**src/rtl/trace_mem_arbiter_pkg.sv**
```systemverilog
// trace_mem_arbiter_pkg: shared owner/command types and default constants for the trace memory arbiter
// Ports: none (package). Imported by trace_mem_arbiter and arb_read_tag_pipe.
package trace_mem_arbiter_pkg;
    localparam int TRB_WIDTH            = 32;
    localparam int TRB_ADDR_WIDTH       = 10;
    localparam int TRB_ARB_STARVE_LIMIT = 4;
    typedef enum logic {
        OWNER_LOG = 1'b0,
        OWNER_SYS = 1'b1
    } arb_owner_t;
    typedef struct packed {
        logic                      en;
        logic                      we;
        logic [TRB_ADDR_WIDTH-1:0] addr;
        logic [TRB_WIDTH-1:0]      data;
    } mem_cmd_t;
endpackage

```
**src/rtl/trace_mem_arbiter_tag_pipe.sv**
```systemverilog
// arb_read_tag_pipe: 2-stage {valid, owner} shift register routing read returns to their requester
// Ports: clk_i/rst_i (async active-high), rd_issue_i/rd_owner_i (read granted this cycle and by whom),
//        log_rvalid_o/sys_rvalid_o (read data on the memory bus belongs to that side this cycle).
module arb_read_tag_pipe
    import trace_mem_arbiter_pkg::*;
(
    input  logic       clk_i,
    input  logic       rst_i,
    input  logic       rd_issue_i,
    input  arb_owner_t rd_owner_i,
    output logic       log_rvalid_o,
    output logic       sys_rvalid_o
);
    logic [1:0] valid_q;
    arb_owner_t owner0_q, owner1_q;
    always_ff @(posedge clk_i or posedge rst_i) begin
        if (rst_i) begin
            valid_q  <= '0;
            owner0_q <= OWNER_LOG;
            owner1_q <= OWNER_LOG;
        end else begin
            valid_q  <= {valid_q[0], rd_issue_i};
            owner0_q <= rd_owner_i;
            owner1_q <= owner0_q;
        end
    end
    assign log_rvalid_o = valid_q[1] && owner1_q == OWNER_LOG;
    assign sys_rvalid_o = valid_q[1] && owner1_q == OWNER_SYS;
endmodule

```
**src/rtl/trace_mem_arbiter.sv**
```systemverilog
// trace_mem_arbiter: shares the single-port trace BRAM between the TraceLogger and the system data interface
// Ports: CLK_I, RST_I (async active-high), MODE_I (0 trace / 1 stream),
//        LOG_*/SYS_* request side (REQ/WE/ADDR/DATA in, GNT/RVALID/DATA out),
//        MEM_* registered memory command, MEM_DATA_I read data (1 cycle latency), RW_TURN_O current turn.
// Optional: TRB_ARB_STATS_EN adds CONFLICT_CNT_O[15:0] and CONFLICT_CLR_I.
module trace_mem_arbiter
    import trace_mem_arbiter_pkg::*;
#(
    parameter int DATA_W       = TRB_WIDTH,
    parameter int ADDR_W       = TRB_ADDR_WIDTH,
    parameter int STARVE_LIMIT = TRB_ARB_STARVE_LIMIT
) (
    input  logic              CLK_I,
    input  logic              RST_I,
    input  logic              MODE_I,
    input  logic              LOG_REQ_I,
    input  logic              LOG_WE_I,
    input  logic [ADDR_W-1:0] LOG_ADDR_I,
    input  logic [DATA_W-1:0] LOG_DATA_I,
    output logic              LOG_GNT_O,
    output logic              LOG_RVALID_O,
    output logic [DATA_W-1:0] LOG_DATA_O,
    input  logic              SYS_REQ_I,
    input  logic              SYS_WE_I,
    input  logic [ADDR_W-1:0] SYS_ADDR_I,
    input  logic [DATA_W-1:0] SYS_DATA_I,
    output logic              SYS_GNT_O,
    output logic              SYS_RVALID_O,
    output logic [DATA_W-1:0] SYS_DATA_O,
    output logic              MEM_EN_O,
    output logic              MEM_WE_O,
    output logic [ADDR_W-1:0] MEM_ADDR_O,
    output logic [DATA_W-1:0] MEM_DATA_O,
    input  logic [DATA_W-1:0] MEM_DATA_I,
    output logic              RW_TURN_O
`ifdef TRB_ARB_STATS_EN
    ,
    output logic [15:0]       CONFLICT_CNT_O,
    input  logic              CONFLICT_CLR_I
`endif
);
    // mem_cmd_t is sized by the package widths, so DATA_W/ADDR_W must stay at TRB_WIDTH/TRB_ADDR_WIDTH
    mem_cmd_t   cmd_q, cmd_d;
    arb_owner_t turn_q, turn_d, gnt_owner;
    logic [3:0] starve_q, starve_d;
    logic       mode_q, log_gnt, sys_gnt, gnt, starved;
    assign starved = starve_q == 4'(STARVE_LIMIT);
    // Mode is registered so a change takes effect one cycle later; grants are gated by reset
    // so every grant drops the moment reset is asserted.
    assign sys_gnt = !RST_I && SYS_REQ_I && (mode_q ? turn_q == OWNER_SYS : (!LOG_REQ_I || starved));
    assign log_gnt = !RST_I && LOG_REQ_I && (mode_q ? turn_q == OWNER_LOG : !sys_gnt);
    assign gnt       = log_gnt || sys_gnt;
    assign gnt_owner = sys_gnt ? OWNER_SYS : OWNER_LOG;
    assign cmd_d = sys_gnt ? '{1'b1, SYS_WE_I, SYS_ADDR_I, SYS_DATA_I} :
                   log_gnt ? '{1'b1, LOG_WE_I, LOG_ADDR_I, LOG_DATA_I} :
                             '{1'b0, cmd_q.we, cmd_q.addr, cmd_q.data};
    // Stream entry restarts at logger, stream toggles every cycle, trace follows the last grant.
    assign turn_d = (MODE_I && !mode_q) ? OWNER_LOG :
                    MODE_I              ? (turn_q == OWNER_LOG ? OWNER_SYS : OWNER_LOG) :
                    gnt                 ? gnt_owner : turn_q;
    assign starve_d = (mode_q || !SYS_REQ_I || sys_gnt) ? '0 :
                      (log_gnt && !starved)             ? starve_q + 4'd1 : starve_q;
    always_ff @(posedge CLK_I or posedge RST_I) begin
        if (RST_I) begin
            mode_q   <= 1'b0;
            turn_q   <= OWNER_LOG;
            starve_q <= '0;
            cmd_q    <= '0;
        end else begin
            mode_q   <= MODE_I;
            turn_q   <= turn_d;
            starve_q <= starve_d;
            cmd_q    <= cmd_d;
        end
    end
    arb_read_tag_pipe u_tag_pipe (
        .clk_i        (CLK_I),
        .rst_i        (RST_I),
        .rd_issue_i   (gnt && !cmd_d.we),
        .rd_owner_i   (gnt_owner),
        .log_rvalid_o (LOG_RVALID_O),
        .sys_rvalid_o (SYS_RVALID_O)
    );
    assign LOG_GNT_O  = log_gnt;
    assign SYS_GNT_O  = sys_gnt;
    assign LOG_DATA_O = MEM_DATA_I;
    assign SYS_DATA_O = MEM_DATA_I;
    assign MEM_EN_O   = cmd_q.en;
    assign MEM_WE_O   = cmd_q.we;
    assign MEM_ADDR_O = cmd_q.addr;
    assign MEM_DATA_O = cmd_q.data;
    assign RW_TURN_O  = turn_q;
`ifdef TRB_ARB_STATS_EN
    logic [15:0] conflict_q, conflict_d;
    assign conflict_d = CONFLICT_CLR_I ? '0 :
                        (((LOG_REQ_I && !log_gnt) || (SYS_REQ_I && !sys_gnt)) && conflict_q != 16'hFFFF) ?
                        conflict_q + 16'd1 : conflict_q;
    always_ff @(posedge CLK_I or posedge RST_I) begin
        if (RST_I) conflict_q <= '0;
        else conflict_q <= conflict_d;
    end
    assign CONFLICT_CNT_O = conflict_q;
`endif
endmodule

```
**config.mk**
```make
export PLATFORM = asap7
export DESIGN_NAME = trace_mem_arbiter
export DESIGN_NICKNAME = d
export VERILOG_FILES = /design/src/rtl/trace_mem_arbiter_pkg.sv /design/src/rtl/trace_mem_arbiter_tag_pipe.sv /design/src/rtl/trace_mem_arbiter.sv
export SDC_FILE = /design/constraint.sdc
export NUM_CORES = 1
export LEC_CHECK = 0
export BUFFER_PORTS_ARGS = -buffer_cell BUFx4_ASAP7_75t_R
export CAP_MARGIN = 10
export CORE_ASPECT_RATIO = 1.5
export CORE_MARGIN = 1
export CORE_UTILIZATION = 25
export CORNER = BC
export CTS_BUF_LIST = BUFx2_ASAP7_75t_R BUFx4_ASAP7_75t_R BUFx8_ASAP7_75t_R
export DETAILED_ROUTE_END_ITERATION = 7
export PLACE_DENSITY = 0.49
export SLEW_MARGIN = 20
export SYNTH_ARGS = -nofsm -noshare
export SYNTH_HDL_FRONTEND = slang
export SYNTH_SLANG_ARGS = --single-unit
```
**constraint.sdc**
```tcl
# times in ps, capacitances in fF
create_clock -name CLK_I -period 540 [get_ports CLK_I]
set_input_delay 27 -clock CLK_I [delete_from_list [all_inputs] [get_ports CLK_I]]
set_output_delay 27 -clock CLK_I [all_outputs]
set_load 0.5 [all_outputs]
```
==> results of run 1 <==
cells in the mapped netlist:
| cell type | instances | area share [%] |
|---|---|---|
| BUFx2 | 73 | 12 |
| INVx1 | 55 | 5.4 |
| DFFASRHQNx1 | 54 | 46 |
| AND3x1 | 44 | 8.7 |
| AO221x2 | 39 | 14 |
| BUFx6f | 9 | 3.0 |
| AND2x2 | 5 | 0.99 |
| NAND2x1 | 4 | 0.79 |
| AO221x1 | 3 | 0.99 |
| NOR2x1 | 3 | 0.59 |
| OA211x2 | 3 | 0.79 |
| AO21x1 | 2 | 0.40 |
| AO32x1 | 2 | 0.53 |
| AOI21x1 | 2 | 0.53 |
| INVx2 | 2 | 0.26 |
| OAI21x1 | 2 | 0.53 |
| OR5x1 | 2 | 0.53 |
| AO31x2 | 1 | 0.53 |
| AOI22x1 | 1 | 0.33 |
| BUFx3 | 1 | 0.20 |
| OA21x2 | 1 | 0.23 |
| OA22x2 | 1 | 0.33 |
| OA31x2 | 1 | 0.50 |
| OR2x2 | 1 | 0.20 |
| OR4x1 | 1 | 0.23 |
| TIEHIx1 | 1 | 0.099 |
| XNOR2x2 | 1 | 0.36 |
| XOR2x2 | 1 | 0.36 |
final timing paths:
kind / end / cells after the start / slack [ps] / start
setup / recovery: MEM_DATA_O[11] / 3 / 212 / mode_q
hold reg to reg: u_tag_pipe.valid_q[1] / 1 / 32 / u_tag_pipe.valid_q[0]
hold / removal: MEM_DATA_O[31] / 2 / 2 / SYS_DATA_I[31]
min in group asynchronous: RW_TURN_O / 3 / 23 / RST_I
max in group asynchronous: MEM_DATA_O[11] / 3 / 486 / RST_I
setup reg to reg: MEM_DATA_O[11] / 3 / 212 / mode_q
worst max-delay path: cells and delay by family, from the launching register on:
| kind | cells | cell delay, ps |
|---|---|---|
| flops | 1 | 63 |
| compound gates | 3 | 235 |
repair_timing:
action | CTS | global route
resized for setup | 0 | 0
hold endpoints to repair | 4 | 1
hold buffers | 3 | 1
routing by layer:
metal,up-vias,wire length (um),part of all wire (%),global-route usage (%)
M3,269,562,49,12.0
M7,-,0,0,0
M1,1198,-,-,-
M2,1743,345,30,10.7
M5,15,107,9.4,3.48
M6,0,1,0.088,0.162
M4,151,125,11,2.32
through the flow:
stage / instances / util (%) / power, mW / hold slack [ps]
4_1_cts: 555 / 34.0 / 0.383 / 0.0556
3_5_place_dp: 544 / 33.5 / 0.306 / 31.8
6_report: 556 / 34.1 / 0.379 / 1.83
2_1_floorplan: 368 / - / 0.241 / 17.0
5_1_grt: 556 / 34.1 / 0.394 / 0.0666
3_3_place_gp: 544 / 33.5 / 0.305 / 31.5
layout make-up:
cell class              count  area, um^2
clock buffers               5       0.510
clock inverters             3       0.233
fillers                   863         113
inverters                  57        2.52
multi-input cells         120        14.4
flip-flops and latches     54        20.5
well taps                 118        3.44
tie cells                  54        2.36
repair buffers            145        14.7
power by group:
part           switching, mW  internal, mW  leakage [nW]  total, mW
sequential           0.00867         0.152          6.13      0.161
clock                 0.0522        0.0258         0.544     0.0779
combinational         0.0496        0.0909          19.6      0.140
total                  0.110         0.269          26.3      0.379
flip-flops by register name, summed over array words and instances (netlist names):
register,cells
u_tag_pipe.owner0_q,1
MEM_ADDR_O,10
MEM_WE_O,1
MEM_EN_O,1
starve_q,4
MEM_DATA_O,32
RW_TURN_O,1
u_tag_pipe.owner1_q,1
u_tag_pipe.valid_q,2
mode_q,1
cell families (layout without fill, tap and decap cells):
group                     count (synthesis)  count (layout)  synth area share (%)
buffers and inverters                   140             210                  20.9
and+or+nand+nor                          60              60                  12.1
AOI/OAI and AO/OA                        58              58                  19.8
DFF                                      54              54                  46.4
xor gates and xnor gates                  2               2                 0.726
other                                     1              54                0.0990
==> flow_summary.toml, run 1 <==
[route]
detail_route.wl_per_cell_um = 2.05
drc_errors = 0
vias = 3376
first_iter_violations = 129
totalWireLength_um = 1140
drtAntennaViolNets = 0
first_pass_iters = 4
viasPerCell = 6.07

[place]
placed_area_um2 = 57.6
post-dp-hpwl_um = 837
dp_slack_ps = 208
globalplace.congestion = 0.508
port_buffers = 139

[cts]
clock_latency_ps = 45
cts.clk_slew.worst_paths_ps = 26
cts.path.max_buffers = 2
cts_setup_buffers = 0
cts_tree = "done"
numCtsBuffers = 5
clock_sinks = 54
htree_num_levels = 2
root_buffer = "BUFx4"

[synthesis]
synth_warnings = 1
syn_area_um2 = 44.2
ys_seq_area_share_pct = 46.4
ys_seq_elements = 54
yosysUniqueCellTypes = 28
synth_cells = 315
syn_avg_cell_area_um2 = 0.140

[die]
dieArea_um2 = 235
initial_core_util_pct = 25.7
die_width_um = 12.9
coreArea_um2 = 172
placementRows = 59
die_h_um = 18.3
num_io_pins = 236

[final_layout]
antenna_cells = 0
finalInstanceArea_um2 = 58.6
areaGrowthSynthToFinish_pct = 32.7
drive_above_1_share_pct = 47.7
final_common_cell = "BUFx4"
final_cell_mix = "BUFx4 (144), INVx1 (55), DFFASRHQNx1 (54), TIEHIx1 (54), AND3x1 (44)"
nets = 560

[timing]
clock.fmax_mhz = 3050
slew-limit-headroom_pct = 31.5
fin_skew_ps = 2.73
tightest_slew_ps = 219
finalCriticalPeriod_ps = 328
hold_viol_final = 0
finalCritPeriodShare_pct = 60.7
rsz0062_at_grt = "no"
drv_slew = 0
setup-tns-final_ps = 0
final-setup-viol-count = 0
fin_ws_ps = 212

[critical_path]
critPathMaxStageDelay_ps = 113
worstPathMaxFanout = 48
cp.arrival_ps = 360
cp_slowest_cell = "AOI22x1"
crit_path_start_kind = "flip-flop"
crit_chain = "OA211x2 > AOI22x1 > AO221x2"
endpoint_kind = "flip-flop"
path_class = "flip-flop to flip-flop"
cp.required_ps = 572

[global_routing]
grt_pass1_wl_um = 1750
grt_max_degree = 56
gr-usage-all-layers_pct = 5.84
grt_overflow = 0
first_global_vias = 3414

[job]
max-cap-violations = 0

[min_path]
hold_path_class = "input port to flip-flop"

[power_and_ir_drop]
p_per_area_nw_per_um2 = 6470
power.leakage_nw = 26.3
ir_worst_vdd_v = 0.00179

[status]
status = "finished clean"
No activity file was read; power rests on OpenSTA's default activity.
==> run 2, diff against run 1 <==
--- a/config.mk
+++ b/config.mk
@@ -5,6 +5,7 @@
 export SDC_FILE = /design/constraint.sdc
 export NUM_CORES = 1
 export LEC_CHECK = 0
+export ABC_AREA = 1
 export BUFFER_PORTS_ARGS = -buffer_cell BUFx4_ASAP7_75t_R
 export CAP_MARGIN = 10
 export CORE_ASPECT_RATIO = 1.5
@@ -13,7 +14,7 @@
 export CORNER = BC
 export CTS_BUF_LIST = BUFx2_ASAP7_75t_R BUFx4_ASAP7_75t_R BUFx8_ASAP7_75t_R
 export DETAILED_ROUTE_END_ITERATION = 7
-export PLACE_DENSITY = 0.49
+export PLACE_DENSITY = 0.5
 export SLEW_MARGIN = 20
 export SYNTH_ARGS = -nofsm -noshare
 export SYNTH_HDL_FRONTEND = slang
==> constraint.sdc (replaced) <==
# times in ps, capacitances in fF
create_clock -name CLK_I -period 280 [get_ports CLK_I]
set_input_delay 14 -clock CLK_I [delete_from_list [all_inputs] [get_ports CLK_I]]
set_output_delay 14 -clock CLK_I [all_outputs]
set_load 0.5 [all_outputs]
==> run 2 against run 1 <==
  * Die area up 2.5%
  * Cell count up 33%
  * Largest cell class is now buffers
  * Non-clock buffer count rose by 171
  * Critical path depth up 7
  * Synthesized area up 2.9%
  * Maximum frequency up 26%
  * Global-route usage is 0.37 points lower
  * Sequential power increased by 120%
  * Sequential share of layout area down 7.0 points
==> flow_summary.toml, run 2 <==
[place]
post-dp-hpwl_um = 786
globalplace.congestion = 0.516
port_buffers = 139
dp_slack_ps = 51.9

[cts]
cts.clk_slew.worst_paths_ps = 23
cts.path.max_buffers = 2
numCtsBuffers = 5
htree_num_levels = 2
clock_sinks = 54
root_buffer = "BUFx4"
clock_latency_ps = 45
cts_tree = "done"

[status]
status = "finished clean"

[timing]
setup-tns-final_ps = 0
finalCriticalPeriod_ps = 261
clock.fmax_mhz = 3830
drv_slew = 0
final-setup-viol-count = 0
fin_skew_ps = 4.06
rsz0062_at_grt = "no"
fin_ws_ps = 19.0
slew-limit-headroom_pct = 59.5
tightest_slew_ps = 130
hold_viol_final = 0
finalCritPeriodShare_pct = 93.2

[critical_path]
crit_path_start_kind = "flip-flop"
cp.required_ps = 312
reg2reg_to = "MEM_ADDR_O[5]"
timing.rr.start = "starve_q[0]"
ff2ff_path_depth = 10
rrSetupSlack_ps = 19
worstPathMaxFanout = 31
endpoint_kind = "flip-flop"
cp.arrival_ps = 293
path_class = "flip-flop to flip-flop"

[synthesis]
synth_top_area_cell = "DFFASRHQNx1"
ys_seq_area_share_pct = 45.1
synth_cells = 322
ys_seq_elements = 54
synthTopCellsByArea = "DFFASRHQNx1 (45%), AOI22x1 (14%), OAI21x1 (13%)"
yosysUniqueCellTypes = 21
async_flop_share_pct = 100
yosys-top-cells-count = "BUFx2 (68), INVx1 (55), DFFASRHQNx1 (54)"
syn_avg_cell_area_um2 = 0.141
syn_area_um2 = 45.4
synth_top_flop_cell = "DFFASRHQNx1"
synth.top_cell.area_share_pct = 45.1
synth.most_common_cell = "BUFx2"
synth_warnings = 1

[final_layout]
drive_above_1_share_pct = 54.5
final_common_cell = "BUFx2"
nets = 744
antenna_cells = 0
final_cell_mix = "BUFx2 (173), BUFx4 (144), INVx1 (55)"
largest_register_ffs = 32
areaGrowthSynthToFinish_pct = 61.5

[power_and_ir_drop]
p_per_area_nw_per_um2 = 12100
power.leakage_nw = 38.1
ir_worst_vdd_v = 0.00337

[route]
first_pass_iters = 2
detail_route.wl_per_cell_um = 1.51
vias = 3918
totalWireLength_um = 1120
first_iter_violations = 59
drtAntennaViolNets = 0
viasPerCell = 5.28
drc_errors = 0

[global_routing]
first_global_vias = 3744
grt_max_degree = 55
grt_overflow = 0
gr-usage-all-layers_pct = 5.47
grt_pass1_wl_um = 1710

[min_path]
hold_path_class = "input port to flip-flop"
worst_hold_startpoint = "SYS_REQ_I"
min_path_cells = 4
holdPathEnd = "starve_q[0]"

[job]
max-cap-violations = 0

[die]
die_width_um = 13.0
initial_core_util_pct = 25.6
num_io_pins = 236
die_h_um = 18.5
placementRows = 60
dieArea_um2 = 241
coreArea_um2 = 178
[run 2: cell types whose count changed in the layout (fill, tap and decap cells not counted), moves of 5 or more]
cell	delta
BUFx2	+169
OAI21x1	+48
NAND2x1	+7
AO221x2	-39
NOR2x1	+5
AOI22x1	+42
AND3x1	-43
[run 2: area by class of cell]
class                           instances  area (um^2)
Tie cell                               54         2.36
Fill cell                             947          104
Clock buffer                            6        0.685
Inverter                               59         2.71
Multi-Input combinational cell        131         16.2
Tap cell                              120         3.50
Timing Repair Buffer                  316         27.3
Sequential cell                        54         20.5
Clock inverter                          2        0.146
[run 2: cells by family after synthesis]
group / Yosys count / share of synthesized area (%)
DFF: 54 / 45.1
buffers and inverters: 136 / 19.3
and+or+nand+nor: 31 / 6.96
AOI/OAI and AO/OA: 98 / 27.9
other: 1 / 0.0963
xor gates and xnor gates: 2 / 0.706
[run 2: repair_timing]
| item | in CTS | in global routing |
|---|---|---|
| endpoints found under the setup margin | 0 | 0 |
| gates resized for setup | 0 | 0 |
| setup buffers | 0 | 0 |
| endpoints found under the hold margin | 46 | 16 |
| hold buffers | 115 | 58 |
[run 2: worst max-delay path, cell delays in order, from the launching register on]
cell and delay, ps:
DFFASRHQNx1 59, AND2x2 27, AOI21x1 17, OAI21x1 11, AOI21x1 18, BUFx6f 29, BUFx6f 28, AOI22x1 8
BUFx2 19, OAI21x1 5, BUFx2 16
[run 2: where the power goes]
| part | total (mW) | leakage, nW | switching [mW] | internal [mW] |
|---|---|---|---|---|
| registers | 0.350 | 6.15 | 0.0438 | 0.306 |
| clock network | 0.160 | 0.631 | 0.0971 | 0.0629 |
| logic | 0.379 | 31.3 | 0.141 | 0.238 |
| total | 0.889 | 38.1 | 0.282 | 0.607 |
[run 2: per-layer routing]
| metal | up-vias | GRT usage [%] | routed length, um |
|---|---|---|---|
| M7 | - | 0 | 0 |
| M6 | 0 | 0.134 | 1 |
| M5 | 12 | 3.05 | 96 |
| M4 | 142 | 1.97 | 94 |
| M3 | 228 | 11.6 | 572 |
| M2 | 2018 | 10.1 | 355 |
| M1 | 1518 | - | - |
[run 2: how the worst max path moves through the flow]
stage               slack (ps)              to  depth (start not counted)   startpoint
floorplan                   12   MEM_ADDR_O[0]                          9        RST_I
global placement            56   MEM_DATA_O[7]                          8  starve_q[0]
detailed placement          52  MEM_DATA_O[29]                          8  starve_q[0]
CTS                         20       LOG_GNT_O                          6  starve_q[0]
global route                11  MEM_DATA_O[11]                         10  starve_q[0]
finish                      19   MEM_ADDR_O[5]                         10  starve_q[0]
[run 2: stage by stage]
step	total power, mW	std cells	hold WS, ps	cell area (um^2)	utilization, %
floorplan	0.503	375	4.03	47.7	-
global placement	0.644	561	22.5	59.9	33.7
detailed placement	0.646	561	22.3	59.9	33.7
CTS	0.865	684	-17.4	69.1	38.9
global route	0.924	742	0.746	73.4	41.3
finish	0.889	742	1.28	73.4	41.3
